--- src/rtl/mm_result_collector.sv ---
// mm_result_collector: buffers the matrix-multiply engine's result stream,
// tags each element with its row/column and drains the matrix to a consumer
// over a valid/ready handshake once the engine drops mm_busy.
// Illegal-dimension results are reported as a single mat_done+mat_illegal pulse.
// Optional feature macro: MM_COLLECT_ROWSUM_EN (per-row signed sum outputs).
module mm_result_collector #(
    parameter int DATA_W = 20,
    parameter int DEPTH  = 16,
    parameter int IDX_W  = 4
) (
    input  logic              clk,
    input  logic              rst,
    input  logic [DATA_W-1:0] mm_data,
    input  logic              mm_valid,
    input  logic              mm_legal,
    input  logic              mm_change_row,
    input  logic              mm_busy,
    input  logic              rd_ready,
    output logic              rd_valid,
    output logic [DATA_W-1:0] rd_data,
    output logic [IDX_W-1:0]  rd_row,
    output logic [IDX_W-1:0]  rd_col,
    output logic              rd_last,
    output logic              mat_done,
    output logic              mat_illegal,
    output logic              overflow
`ifdef MM_COLLECT_ROWSUM_EN
   ,output logic signed [DATA_W+IDX_W-1:0] row_sum,
    output logic                           row_sum_valid
`endif
);

    localparam int AW    = $clog2(DEPTH);
    localparam int PTR_W = AW + 1;

    typedef enum logic [1:0] {
        S_IDLE,
        S_COLLECT,
        S_DRAIN,
        S_ERROR
    } state_t;

    state_t state;
    state_t state_nxt;

    logic [DATA_W-1:0] mem_data [DEPTH];
    logic [IDX_W-1:0]  mem_row  [DEPTH];
    logic [IDX_W-1:0]  mem_col  [DEPTH];

    // Pointers carry one extra bit so "full" (DEPTH stored) is distinct from empty.
    logic [PTR_W-1:0] wr_ptr;
    logic [PTR_W-1:0] rd_ptr;
    logic [IDX_W-1:0] row_cnt;
    logic [IDX_W-1:0] col_cnt;
    logic             busy_q;

    logic busy_fall;
    logic empty;
    logic full;
    logic accept_state;
    logic bad_elem;
    logic write_en;
    logic drop;
    logic clear_buf;
    logic rd_fire;

    assign busy_fall    = busy_q & ~mm_busy;
    assign empty        = (rd_ptr == wr_ptr);
    assign full         = (wr_ptr == PTR_W'(DEPTH));
    assign accept_state = (state == S_IDLE) || (state == S_COLLECT);
    assign bad_elem     = accept_state & mm_valid & ~mm_legal;
    assign write_en     = accept_state & mm_valid & mm_legal & ~full;
    assign drop         = (accept_state & mm_valid & mm_legal & full)
                        | ((state == S_DRAIN) & mm_valid);
    // DRAIN with an empty buffer is the mat_done cycle; pointers reset at its end.
    assign clear_buf    = bad_elem | (state == S_ERROR) | ((state == S_DRAIN) & empty);
    assign rd_fire      = rd_valid & rd_ready;

    // State register.
    always_ff @(posedge clk or negedge rst) begin
        if (!rst) begin
            state <= S_IDLE;
        end else begin
            state <= state_nxt;
        end
    end

    // Next-state decode; an illegal element takes priority over the end-of-matrix edge.
    always_comb begin
        state_nxt = state;
        unique case (state)
            S_IDLE: begin
                if (mm_valid) begin
                    state_nxt = mm_legal ? S_COLLECT : S_ERROR;
                end
            end
            S_COLLECT: begin
                if (bad_elem) begin
                    state_nxt = S_ERROR;
                end else if (busy_fall) begin
                    state_nxt = S_DRAIN;
                end
            end
            S_DRAIN: begin
                if (empty) begin
                    state_nxt = S_IDLE;
                end
            end
            S_ERROR: begin
                state_nxt = S_IDLE;
            end
            default: begin
                state_nxt = S_IDLE;
            end
        endcase
    end

    // Output decode; read data is forced to zero whenever it is not valid.
    always_comb begin
        rd_valid    = (state == S_DRAIN) && !empty;
        mat_done    = ((state == S_DRAIN) && empty) || (state == S_ERROR);
        mat_illegal = (state == S_ERROR);
        rd_data     = '0;
        rd_row      = '0;
        rd_col      = '0;
        rd_last     = 1'b0;
        if (rd_valid) begin
            rd_data = mem_data[rd_ptr[AW-1:0]];
            rd_row  = mem_row[rd_ptr[AW-1:0]];
            rd_col  = mem_col[rd_ptr[AW-1:0]];
            rd_last = (rd_ptr == (wr_ptr - PTR_W'(1)));
        end
    end

    // Pointers, row/column tags, busy history and sticky overflow.
    always_ff @(posedge clk or negedge rst) begin
        if (!rst) begin
            wr_ptr   <= '0;
            rd_ptr   <= '0;
            row_cnt  <= '0;
            col_cnt  <= '0;
            busy_q   <= 1'b0;
            overflow <= 1'b0;
        end else begin
            busy_q <= mm_busy;
            if (drop) begin
                overflow <= 1'b1;
            end
            if (clear_buf) begin
                wr_ptr  <= '0;
                rd_ptr  <= '0;
                row_cnt <= '0;
                col_cnt <= '0;
            end else begin
                if (write_en) begin
                    wr_ptr <= wr_ptr + PTR_W'(1);
                    if (mm_change_row) begin
                        row_cnt <= row_cnt + IDX_W'(1);
                        col_cnt <= '0;
                    end else begin
                        col_cnt <= col_cnt + IDX_W'(1);
                    end
                end
                if (rd_fire) begin
                    rd_ptr <= rd_ptr + PTR_W'(1);
                end
            end
        end
    end

    // Element storage: data plus the tags current at the time of the write.
    always_ff @(posedge clk) begin
        if (write_en) begin
            mem_data[wr_ptr[AW-1:0]] <= mm_data;
            mem_row[wr_ptr[AW-1:0]]  <= row_cnt;
            mem_col[wr_ptr[AW-1:0]]  <= col_cnt;
        end
    end

`ifdef MM_COLLECT_ROWSUM_EN
    localparam int SUM_W = DATA_W + IDX_W;

    logic signed [SUM_W-1:0] row_acc;
    logic signed [SUM_W-1:0] data_ext;

    assign data_ext = {{IDX_W{mm_data[DATA_W-1]}}, mm_data};

    // Per-row accumulation of stored elements; the row-closing element publishes the sum.
    always_ff @(posedge clk or negedge rst) begin
        if (!rst) begin
            row_acc       <= '0;
            row_sum       <= '0;
            row_sum_valid <= 1'b0;
        end else begin
            row_sum_valid <= 1'b0;
            if (write_en) begin
                if (mm_change_row) begin
                    row_sum       <= row_acc + data_ext;
                    row_sum_valid <= 1'b1;
                    row_acc       <= '0;
                end else begin
                    row_acc <= row_acc + data_ext;
                end
            end
        end
    end
`endif

endmodule
--- config.mk ---
export PLATFORM = ihp-sg13g2
export DESIGN_NAME = mm_result_collector
export DESIGN_NICKNAME = d
export VERILOG_FILES = /design/src/rtl/mm_result_collector.sv
export SDC_FILE = /design/constraint.sdc
export NUM_CORES = 1
export LEC_CHECK = 0
export ABC_AREA = 1
export BUFFER_PORTS_ARGS = -buffer_cell sg13g2_buf_4
export CORE_ASPECT_RATIO = 1.2
export CORE_MARGIN = 20
export CORE_UTILIZATION = 41
export CTS_BUF_LIST = sg13g2_buf_2
export DETAILED_ROUTE_END_ITERATION = 10
export RECOVER_POWER = 25
export SKIP_CTS_REPAIR_TIMING = 1
export SLEW_MARGIN = 20
export SYNTH_ARGS = -nofsm -noshare
export SYNTH_HDL_FRONTEND = slang
export SYNTH_SLANG_ARGS = --single-unit
export TNS_END_PERCENT = 1
--- constraint.sdc ---
create_clock -name clk -period 1.55 [get_ports clk]
set_input_delay 0.2325 -clock clk [delete_from_list [all_inputs] [get_ports clk]]
set_output_delay 0.2325 -clock clk [all_outputs]
set_load 0.005 [all_outputs]
======== Word level (Yosys, flattened, before mapping) ========
Memories as Yosys holds them, arrays and structs flattened.
Cells that the tools add are included.
storage, ports and cells
  register bits after elaboration ......... 22
  RAM bits ................................ 448
  output and inout bits ................... 33
  memories kept ........................... 3
memories
  memory    depth  bits a word  rd ports  clocked after memory_dff  wr ports  line  source
  mem_data  16     20           1         0                         1         46    logic [DATA_W-1:0] mem_data [DEPTH];
  mem_col   16     4            1         0                         1         48    logic [IDX_W-1:0] mem_col [DEPTH];
  mem_row   16     4            1         0                         1         47    logic [IDX_W-1:0] mem_row [DEPTH];
cells by class
  $add $sub $neg .......................... 5
  equality and inequality tests ........... 9
  multiplexer cells ....................... 22
  bitwise gates (word level) .............. 15
  reduce and logical (&&, ||, !) cells .... 11
operators with widths
  kind                                                                   number
  4-bit 2-to-1 mux                                                       8
  20-bit 2-to-1 mux                                                      1
  5-bit 2-to-1 mux                                                       4
  5-bit by 1-bit adder with 5-bit output, second input constant          2
  5-bit equality test                                                    2
  2-bit 2-to-1 mux                                                       5
  1-bit bitwise AND                                                      9
  4-bit by 1-bit adder with 4-bit output, second input constant          2
  2-bit case mux with 4 select lines                                     1
  2-bit nonzero test                                                     3
  5-bit equality test, second input constant                             1
  5-bit by 1-bit subtractor with 5-bit output, second input constant     1
  2-bit equality test, second input constant                             2
  2-bit inequality test, second input constant                           2
  1-bit 2-to-1 mux                                                       3
  3-bit inequality test, second input constant                           1
  1-bit inverter                                                         3
  1-bit bitwise OR                                                       3
  3-bit AND reduction                                                    1
  2-bit by 1-bit equality test with 1-bit output, second input constant  1
  1-bit logical AND                                                      2
  2-bit zero test                                                        1
  1-bit logical OR                                                       2
  2-bit AND reduction                                                    1
  1-bit zero test                                                        1

======== Longest topological paths before layout ========
Gate-level depths: netlist of run 1.
  depth after elaboration ................. 8
  mapped depth ............................ 14

======== Least setup slack after synthesis of run 1 ========
OpenSTA, ideal clock, no wires.
  kind .................................... register -> output
  start ................................... reg wr_ptr[3]
  end ..................................... out rd_data[0]
  arrival time ............................ 1.051 ns
  required time ........................... 1.317 ns
  setup slack ............................. 0.266 ns
  cell stages (with the launch flop) ...... 13
  buffers on the path ..................... 4
  cell sequence ........................... dfrbpq_1 > buf_8 > xnor2_1 > nand2_1 > nor2b_1 > nand2_1 > nand2_1 > nor2_1 > buf_4 > inv_2 > buf_4 > buf_4 > nor3_1
between the ends
  longest elaborated chain between the ends .. 4
RTL lines
  item                      line  source
  start: declaration        51    logic [PTR_W-1:0] wr_ptr;
  start signal: assignment  156   wr_ptr <= wr_ptr + PTR_W'(1);
  5-bit equality test       68    assign empty = (rd_ptr == wr_ptr);
  1-bit zero test           120   rd_valid = (state == S_DRAIN) && !empty;
  1-bit logical AND         120
  net rd_valid              19    output logic rd_valid,
  20-bit 2-to-1 mux         127   if (rd_valid) begin
  end: declaration          20    output logic [DATA_W-1:0] rd_data,
The timed path passes the listed nets, and every way through them passes these cells.

======== Worst setup path in the final report of run 1 ========
  start ................................... reg rd_ptr[1]
  end ..................................... out rd_row[3]
between the ends
  longest elaborated chain between the ends .. 4
RTL lines
  item                                                                            line  source
  start: declaration                                                              52    logic [PTR_W-1:0] rd_ptr;
  start signal: assignment                                                        165   rd_ptr <= rd_ptr + PTR_W'(1);
  parallel branches: the longest is 3 deep, another holds memory read 16 x 4 bit  -
  4-bit 2-to-1 mux (*)                                                            127
  end: declaration                                                                21    output logic [IDX_W-1:0] rd_row,
Mark *: on every way between the ends.

==> results of run 1 <==
worst max-delay path: stages (launching register included):
cell,delay [ns]
dfrbpq_2,0.22
buf_1,0.08
xnor2_1,0.12
nor2b_1,0.11
nand2_2,0.04
nand2_2,0.06
nor2_2,0.11
inv_4,0.11
buf_8,0.13
nor3_2,0.13
buf_2,0.13
buf_4,0.09
cell usage in the layout, fill, tap and decap left out:
cell type,instances
nor2b_1,5
nor3_2,33
nor2_1,295
nand2_1,218
dfrbpq_1,466
a21oi_1,497
inv_2,12
buf_1,156
inv_4,4
dlygate4sd2_1,2
o21ai_1,289
nand2b_1,2
inv_1,221
xnor2_1,7
a21oi_2,11
buf_16,14
nor3_1,41
and2_1,7
a22oi_1,82
dfrbpq_2,4
xor2_1,4
nor2b_2,5
a21o_1,3
buf_2,226
nand4_1,11
nand3_1,50
nor2_2,20
a221oi_1,1
buf_4,103
dlygate4sd3_1,28
tiehi,448
buf_8,108
nand2_2,22
flip-flops by register name, summed over array words and instances, names as in the netlist:
signal and count:
state 2, wr_ptr 5, col_cnt 4, row_cnt 4
busy_q 1, overflow 1, mem_data 320, mem_col 64
rd_ptr 5, mem_row 64
how the worst min path moves through the flow:
stage / start / to / cells past startpoint
after CTS: mm_busy / busy_q / 1
after global routing: mm_data[0] / mem_data[9][0] / 4
after global placement: mem_data[11][15] / mem_data[11][15] / 2
after detailed placement: overflow / overflow / 1
after floorplan: mm_busy / busy_q / 0
final: mm_data[0] / mem_data[9][0] / 4
per-layer routing:
layer   track usage, %  vias up  share of wire [%]
Metal1               -     9975                  -
Metal2            22.9     9184                 54
Metal3            14.0      562                 42
Metal4           0.223        6                3.9
Metal5               0        -              0.015
Yosys cell counts:
| cell | instances | area [um2] |
|---|---|---|
| nand4_1 | 11 | 120 |
| inv_2 | 2 | 14.5 |
| nor2_1 | 308 | 2240 |
| nor2b_2 | 4 | 50.8 |
| nand3_1 | 50 | 454 |
| dfrbpq_1 | 470 | 23000 |
| a22oi_1 | 82 | 890 |
| nor3_1 | 71 | 644 |
| nand2_2 | 5 | 54.4 |
| buf_4 | 31 | 450 |
| tiehi | 1 | 7.26 |
| buf_8 | 22 | 519 |
| and2_1 | 7 | 63.5 |
| inv_1 | 155 | 844 |
| a21o_1 | 3 | 38.1 |
| nor2_2 | 7 | 76.2 |
| nand2_1 | 235 | 1710 |
| inv_4 | 2 | 21.8 |
| a21oi_2 | 1 | 14.5 |
| xor2_1 | 4 | 58.1 |
| o21ai_1 | 289 | 2620 |
| nor2b_1 | 6 | 54.4 |
| xnor2_1 | 7 | 102 |
| nor3_2 | 3 | 49.0 |
| buf_1 | 136 | 987 |
| nand2b_1 | 2 | 18.1 |
| a221oi_1 | 1 | 14.5 |
| a21oi_1 | 507 | 4600 |
| buf_2 | 61 | 553 |
kinds of logic (layout without fill, tap and decap cells):
| kind of cell | Yosys count | after routing | share of synthesized area [%] |
|---|---|---|---|
| and+or+nand+nor | 709 | 709 | 13.7 |
| DFF | 470 | 470 | 57.2 |
| buffers and inverters | 409 | 874 | 8.41 |
| xor gates and xnor gates | 11 | 11 | 0.396 |
| other | 1 | 448 | 0.0180 |
| AOI/OAI and AO/OA | 883 | 883 | 20.3 |
through the flow:
step                      util (%)  instance area (um2)  power (uW)  worst slack, ns  instances
after floorplan                  -                43500       20700            0.266       2930
after global placement        48.2                46900       22100           -0.177       3154
after detailed placement      48.2                46900       22200           -0.169       3154
after CTS                     49.9                48500       26900           -0.853       3361
after global routing          51.7                50200       28400           -0.835       3395
final                         51.7                50200       27300           -0.625       3395
cell type report:
| cell class | instances | share of cell area [%] |
|---|---|---|
| Tie cell | 448 | 6.48 |
| Sequential cell | 470 | 45.9 |
| Multi-Input combinational cell | 1603 | 28.4 |
| Clock buffer | 129 | 2.33 |
| Inverter | 159 | 1.78 |
| Timing Repair Buffer | 508 | 14.3 |
| Clock inverter | 78 | 0.878 |
report_power, final:
part           switching (uW)  internal, uW  total (uW)
Sequential                411         17700       18100
Clock                    3110          1790        4900
Combinational            2470          1820        4290
Total                    5990         21300       27300
==> metrics, run 1 <==
initial antenna violation count 0; largest net degree at the start of global routing 17; Worst setup EP type output port; initial DRC count 1161; overall die area 0.125 mm2; Clock Latency Late Sink 0.60 ns; LEAKAGE 3.21 uW; TritonCTS clock tree built; Clock Pin Slew Worst Setup and Hold Paths 0.06 ns; Initial Utilization 41.5%; sequential share of the synthesized area 57.2%; maximum VDD drop 10.5 mV; FF-to-FF End mem_data[12][13]; Setup crit start kind register; post-route ant nets 0; Setup crit end rd_row[3]; Horiz. Die Dim 326 um; layout cell share with drive strength beyond 1 16.6%; synthesis-stage register bit count 470; critical path startpoint rd_ptr[1]; critical path arrival 1.94 ns; RSZ-0062 raised after global routing true; Metal2 wire length 48400 um; Synth cell types 29; Vias/cell 5.81; clk_skew 0.0392 ns; dpl hpwl 67100 um; Metal4 wire len 3470 um; flop2flop setup slack -0.09 ns; deepest clock path buffer count 3; vias 19700; Area Growth Syn to Fin 24.6%; PortBufs 59; vias in the first global route 19500; Root Buffer buf_2; Filler cells 5575; DR pass1 iterations 5; IO Count 60; fmax 0.460 GHz; row cnt 90; htree depth 4; failing checks fanout limit, setup timing; final slew viol count 0; # diodes 0; Reg2Reg Depth 13; Post-Synthesis Cells 2483; worst slew pin tran 0.352 ns; status finished with violations; Reg area 0.0230 mm2; Num CTS Buffers 127; first-pass GRT wire length 135000 um; Die Y 383 um; multi-input logic area 0.0143 mm2; Final setup viols 174; drt drc 0; wire per inst 26.3 um; DR WL Metal3 37500 um; GR Util All Layers 9.07%; R2R Path Start wr_ptr[0]; final period utilization 140%; Setup Total Neg Slack -20.29 ns; Rel. slew slack 86.0%; Mean Syn Cell Area 16.2 um2; Power per Cell Area 544 mW/mm2; yosys warns 1; max-fanout violation count 1; Max-cap violations 0; hold crit path type in -> reg; Syn Std Cell Area 0.0403 mm2; Routability Congestion 0.478; # Taps 0; nets@finish 3344; crit path time final 2.17 ns; final hold violations 0; Min Hold Slack 0.195 ns; clock net sink count 470; Post-Route WL 89300 um; Max FO, Critical Path 8; global route overflow 0; Core ar. 0.0972 mm2; required time worst endpoint 1.32 ns; critical path class reg -> out; worst setup margin -0.625 ns
Note: power is estimated with default switching activity, not from simulation.
==> run 2: changes to the inputs <==
==> constraint.sdc (replaced) <==
create_clock -name clk -period 2.4 [get_ports clk]
set_input_delay 0.36 -clock clk [delete_from_list [all_inputs] [get_ports clk]]
set_output_delay 0.36 -clock clk [all_outputs]
set_load 0.005 [all_outputs]
==> run 2 against run 1 <==
The flow finishes with violations (fanout limit). Clock power shrank 37%. First-iteration DRC count decreased by 14%. Register-to-register slack improved by 0.32 ns. Flip-flop and latch count is the same. Global-route usage fell by 0.090 points. Routed wire length shrank 1.3%. Clock skew rose by 0.0076 ns. Sequential power fell by 35%. Non-clock buffer count decreased by 83. Cell count decreased by 3.2%. Critical path type unchanged. Critical endpoint is now rd_data[11]. Largest cell class unchanged.
==> metrics, run 2 (synthesized netlist as in run 1, its figures left out) <==
GR Util All Layers 8.98% (was 9.07%); Max-cap violations 0 (unchanged); GR Util Metal2 22.4% (was 22.9%); critical path arrival 1.93 ns (was 1.94 ns); row cnt 90 (unchanged); Clock Latency Late Sink 0.61 ns (was 0.60 ns); failing checks fanout limit (was fanout limit, setup timing); final period utilization 95.5%; Post-Route WL 88200 um (was 89300 um); Root Buffer buf_2 (unchanged); hold crit path type in -> reg (unchanged); commonest non-fill, non-tap cell in the layout a21oi_1 (unchanged); hold depth 4 (unchanged); Rel. slew slack 76.5% (was 86.0%); critical path class reg -> out (unchanged); post-route ant nets 0 (unchanged); Reg2Reg Depth 12 (was 13); initial DRC count 1003 (was 1161); drt drc 0 (unchanged); Core ar. 0.0972 mm2 (unchanged); RSZ-0062 raised after global routing true (unchanged); dpl hpwl 66500 um (was 67100 um); DR pass1 iterations 5 (unchanged); Placed Instances 3069 (was 3154); nets@finish 3258 (was 3344); first-pass GRT wire length 133000 um (was 135000 um); Horiz. Die Dim 326 um (unchanged); crit path time final 2.29 ns; deepest clock path buffer count 3 (unchanged); global route overflow 0 (unchanged); Routability Congestion 0.487 (was 0.478); TritonCTS clock tree built (unchanged); Max FO, Critical Path 8 (unchanged); Metal4 Resource Use GR 0.277% (was 0.223%); max FFs per register 320 (unchanged); overall die area 0.125 mm2 (unchanged); required time worst endpoint 2.04 ns (was 1.32 ns); post-route insts no fill 3288 (was 3395); status finished with violations (unchanged); # Taps 0 (unchanged); Clock Pin Slew Worst Setup and Hold Paths 0.05 ns (was 0.06 ns); worst slew pin tran 0.589 ns (was 0.352 ns); layout cell share with drive strength beyond 1 12.0% (was 16.6%); final slew viol count 0 (unchanged); max-fanout violation count 1 (unchanged); Area Growth Syn to Fin 17.4% (was 24.6%); Setup crit start kind register (unchanged); busiest grt layer Metal2 (unchanged); Setup Total Neg Slack 0 ns (was -20.29 ns); clk_skew 0.0468 ns (was 0.0392 ns); Worst setup EP type output port (unchanged); Filler cells 5811 (was 5575); Num CTS Buffers 124 (was 127); vias 19300 (was 19700); vias in the first global route 18900 (was 19500); wire per inst 26.8 um (was 26.3 um); PortBufs 59 (unchanged); largest net degree at the start of global routing 17 (unchanged); maximum VDD drop 6.67 mV (was 10.5 mV); Power per Cell Area 367 mW/mm2 (was 544 mW/mm2); # diodes 0 (unchanged); Metal3 Use GR 14.1% (was 14.0%); final hold violations 0 (unchanged); LEAKAGE 3.29 uW (was 3.21 uW); IO Count 60 (unchanged); Final setup viols 0 (was 174); Vias/cell 5.85 (was 5.81); most frequent cells in the layout a21oi_1 (504), dfrbpq_1 (466), tiehi (448) (was a21oi_1 (497), dfrbpq_1 (466), tiehi (448)); Min Hold Slack 0.0824 ns (was 0.195 ns); htree depth 4 (unchanged); Initial Utilization 41.5% (unchanged); Die Y 383 um (unchanged); fmax 0.436 GHz; clock net sink count 470 (unchanged); initial antenna violation count 1 (was 0)
run 2: worst max-delay path, cell delays in order (launching register included):
cell and delay (ns):
dfrbpq_2 0.27, buf_8 0.11, buf_4 0.11, buf_4 0.13, buf_2 0.11, a21oi_1 0.04
o21ai_1 0.06, nand3_1 0.13, a21oi_1 0.13, nor3_2 0.07, buf_2 0.10, buf_4 0.08
run 2: area by class of cell:
cell class	instances	area, um2	area share [%]
Multi-Input combinational cell	1603	14100	29.9
Clock buffer	129	1170	2.47
Inverter	159	900	1.90
Clock inverter	54	305	0.644
Sequential cell	470	23000	48.7
Timing Repair Buffer	425	4530	9.58
Tie cell	448	3250	6.87
run 2: power by group:
part | switching, uW | total, uW | internal (uW)
logic | 1490 | 2550 | 1050
clock network | 1970 | 3090 | 1120
registers | 272 | 11700 | 11400
run 2: per-stage QoR:
step | utilization [%] | instance area (um2) | total power (uW) | setup WS (ns)
3_3_place_gp | 45.9 | 44600 | 14100 | 0.172
3_5_place_dp | 45.9 | 44600 | 14100 | 0.118
4_1_cts | 47.4 | 46000 | 17100 | -0.418
2_1_floorplan | - | 43500 | 13400 | 0.989
6_report | 48.7 | 47300 | 17300 | 0.109
5_1_grt | 48.7 | 47300 | 18000 | -0.108
run 2: final timing paths:
check,from,slack [ns],endpoint
setup / recovery,rd_ptr[1],0.11,rd_data[11]
max in group asynchronous,rst,1.50,col_cnt[0]
hold reg to reg,overflow,0.28,overflow
hold / removal,mm_legal,0.08,state[1]
setup reg to reg,wr_ptr[3],0.23,mem_data[4][13]
min in group asynchronous,rst,0.38,overflow
run 2: per-layer routing:
layer | up-vias | routed length [um]
Metal1 | 9775 | -
Metal5 | - | 22
Metal4 | 6 | 3840
Metal3 | 527 | 38200
Metal2 | 8942 | 46200
==> run 3: changes to the inputs <==
--- a/config.mk
+++ b/config.mk
@@ -10,7 +10,7 @@
 export CORE_ASPECT_RATIO = 1.2
 export CORE_MARGIN = 20
 export CORE_UTILIZATION = 41
-export CTS_BUF_LIST = sg13g2_buf_2
+export CTS_BUF_LIST = sg13g2_buf_2 sg13g2_buf_4 sg13g2_buf_8
 export DETAILED_ROUTE_END_ITERATION = 10
 export RECOVER_POWER = 25
 export SKIP_CTS_REPAIR_TIMING = 1
==> run 3 against run 2 <==
The flow still finishes with violations (fanout limit). Die area unchanged. Sequential power is essentially flat. Global-route usage fell by 0.071 points. Clock-buffer cell count fell by 48. Clock skew fell by 0.037 ns. Combinational power fell by 7.8%. Sequential share of layout area rose by 0.65 points. Maximum frequency rose by 2.4%. Register-to-register slack better by 0.09 ns. Hold slack gained 0.10 ns. Critical endpoint is now rd_col[0]. Largest cell class unchanged. Largest power group unchanged. Highest routed layer unchanged.
==> metrics, run 3 (synthesized netlist as in run 1, its figures left out) <==
status finished with violations (unchanged); failing checks fanout limit (unchanged); crit path cell chain nand2_1, inv_1, buf_1, buf_1, a22oi_1, nand3_1, o21ai_1, and2_1, nor3_2, buf_4 (was buf_8, buf_4, buf_4, buf_2, a21oi_1, o21ai_1, nand3_1, a21oi_1, nor3_2, buf_2, buf_4); deepest clock path buffer count 3 (unchanged); TritonCTS clock tree built (unchanged); Switching Fraction 19.9% (was 21.5%); crit path time final 2.24 ns (was 2.29 ns); Num CTS Buffers 76 (was 124); Slowest-stage cell, CP dfrbpq_2 (unchanged); Routability Congestion 0.487 (unchanged); max-fanout violation count 1 (unchanged); maximum VDD drop 7.74 mV (was 6.67 mV); post-route ant nets 0 (unchanged); Placed Instances 3069 (unchanged); clock net sink count 470 (unchanged); LEAKAGE 3.35 uW (was 3.29 uW); Vias/cell 5.93 (was 5.85); Initial Utilization 41.5% (unchanged); critical path class reg -> out (unchanged); post-route cell area 0.0467 mm2 (was 0.0473 mm2); DR pass1 iterations 5 (unchanged); Rel. slew slack 77.5% (was 76.5%); sequential power share 63.3% (was 67.5%); max FFs per register 320 (unchanged); Metal2 wire length 44600 um (was 46200 um); Reg area 0.0230 mm2 (about the same); IO Count 60 (unchanged); PortBufs 59 (unchanged); drt drc 0 (unchanged); final slew viol count 0 (unchanged); Core ar. 0.0972 mm2 (unchanged); multi-input logic area 0.0140 mm2 (was 0.0141 mm2); worst setup margin 0.162 ns (was 0.109 ns); nets@finish 3174 (was 3258); largest net degree at the start of global routing 17 (unchanged); Pint 14900 uW (was 13600 uW); overall die area 0.125 mm2 (unchanged); hold crit path type in -> reg (unchanged); Setup crit start kind register (unchanged); vias 18700 (was 19300); critical path arrival 1.88 ns (was 1.93 ns); Root Buffer buf_8 (was buf_2); vias in the first global route 18500 (was 18900); clock share of power 24.1% (was 17.8%); Final setup viols 0 (unchanged); row cnt 90 (unchanged); Place WS 0.118 ns (unchanged); dpl hpwl 66500 um (unchanged); Crit path max-delay family buffers and inverters (unchanged); Max FO, Critical Path 8 (unchanged); logic gate share of total power 12.6% (was 14.7%); Clock Latency Late Sink 0.35 ns (was 0.61 ns); worst slew pin tran 0.564 ns (was 0.589 ns); # Taps 0 (unchanged); # diodes 0 (unchanged); Power per Cell Area 399 mW/mm2 (was 367 mW/mm2); Max-cap violations 0 (unchanged); Metal4 wire len 4020 um (was 3840 um); htree depth 4 (unchanged); most used cell, CP buf_1 (was buf_4); layout cell share with drive strength beyond 1 8.54% (was 12.0%); post-route insts no fill 3151 (was 3288); final hold violations 0 (unchanged); final period utilization 93.2% (was 95.5%); most frequent cells in the layout a21oi_1 (505), dfrbpq_1 (467), tiehi (448) (was a21oi_1 (504), dfrbpq_1 (466), tiehi (448)); initial DRC count 883 (was 1003); GR Util All Layers 8.91% (was 8.98%); Die Y 383 um (unchanged); max incr delay on CP 0.25 ns (was 0.27 ns); RSZ-0062 raised after global routing true (unchanged); fmax 0.447 GHz (was 0.436 GHz); DR WL Metal3 37700 um (was 38200 um); wire per inst 27.4 um (was 26.8 um); commonest non-fill, non-tap cell in the layout a21oi_1 (unchanged); global route overflow 0 (unchanged); Worst setup EP type output port (unchanged); Post-Route WL 86400 um (was 88200 um); Horiz. Die Dim 326 um (unchanged); Area Growth Syn to Fin 15.9% (was 17.4%); initial antenna violation count 0 (was 1); first-pass GRT wire length 132000 um (was 133000 um); Setup Total Neg Slack 0 ns (unchanged); P_sw 3710 uW (was 3740 uW); Clock Pin Slew Worst Setup and Hold Paths 0.03 ns (was 0.05 ns); final core occ 48.1% (was 48.7%); Buf/Inv on CP 4 (was 6); clk_skew 0.0100 ns (was 0.0468 ns); Filler cells 5753 (was 5811); placed cell area 0.0446 mm2 (unchanged); required time worst endpoint 2.04 ns (about the same)
run 3: worst paths after layout:
path	start	endpoint	slack (ns)	cells after the start
max reg2reg	wr_ptr[3]	mem_data[4][11]	0.32	12
min in group asynchronous	rst	busy_q	0.30	1
min reg2reg	overflow	overflow	0.28	1
min	mm_valid	overflow	0.19	3
max in group asynchronous	rst	col_cnt[1]	1.61	3
max	rd_ptr[1]	rd_col[0]	0.16	10
run 3: worst min-delay path: stages:
cell and delay, ns:
buf_4 0.06, nand3_1 0.04, nand2b_1 0.04
run 3: area by class of cell:
class                      instances  area share, %
timing repair buffer             389           7.68
sequential                       470           49.3
clock buffer                      81           4.09
tie                              448           6.96
inverter                         159           1.88
multi-input combinational       1603           30.0
clock inverter                     1         0.0155
run 3: metrics by stage:
step / hold slack [ns] / power [uW]
floorplan: 0.268 / 13400
global placement: 0.278 / 14100
detailed placement: 0.281 / 14100
CTS: 0.0576 / 18600
global route: 0.130 / 19300
finish: 0.187 / 18600
run 3: metal layers:
layer / track usage, % / part of all wire [%]
Metal2: 22.2 / 52
Metal3: 14.0 / 44
Metal4: 0.294 / 4.7
Metal5: 0 / 0.039
run 3: power by group through the flow:
stage	logic, uW	clock network (uW)	registers, uW
after floorplan	1610	0	11800
after global placement	2220	0	11900
final	2350	4490	11800
after detailed placement	2270	0	11900
after CTS	2280	4520	11800
after global routing	2640	4800	11800
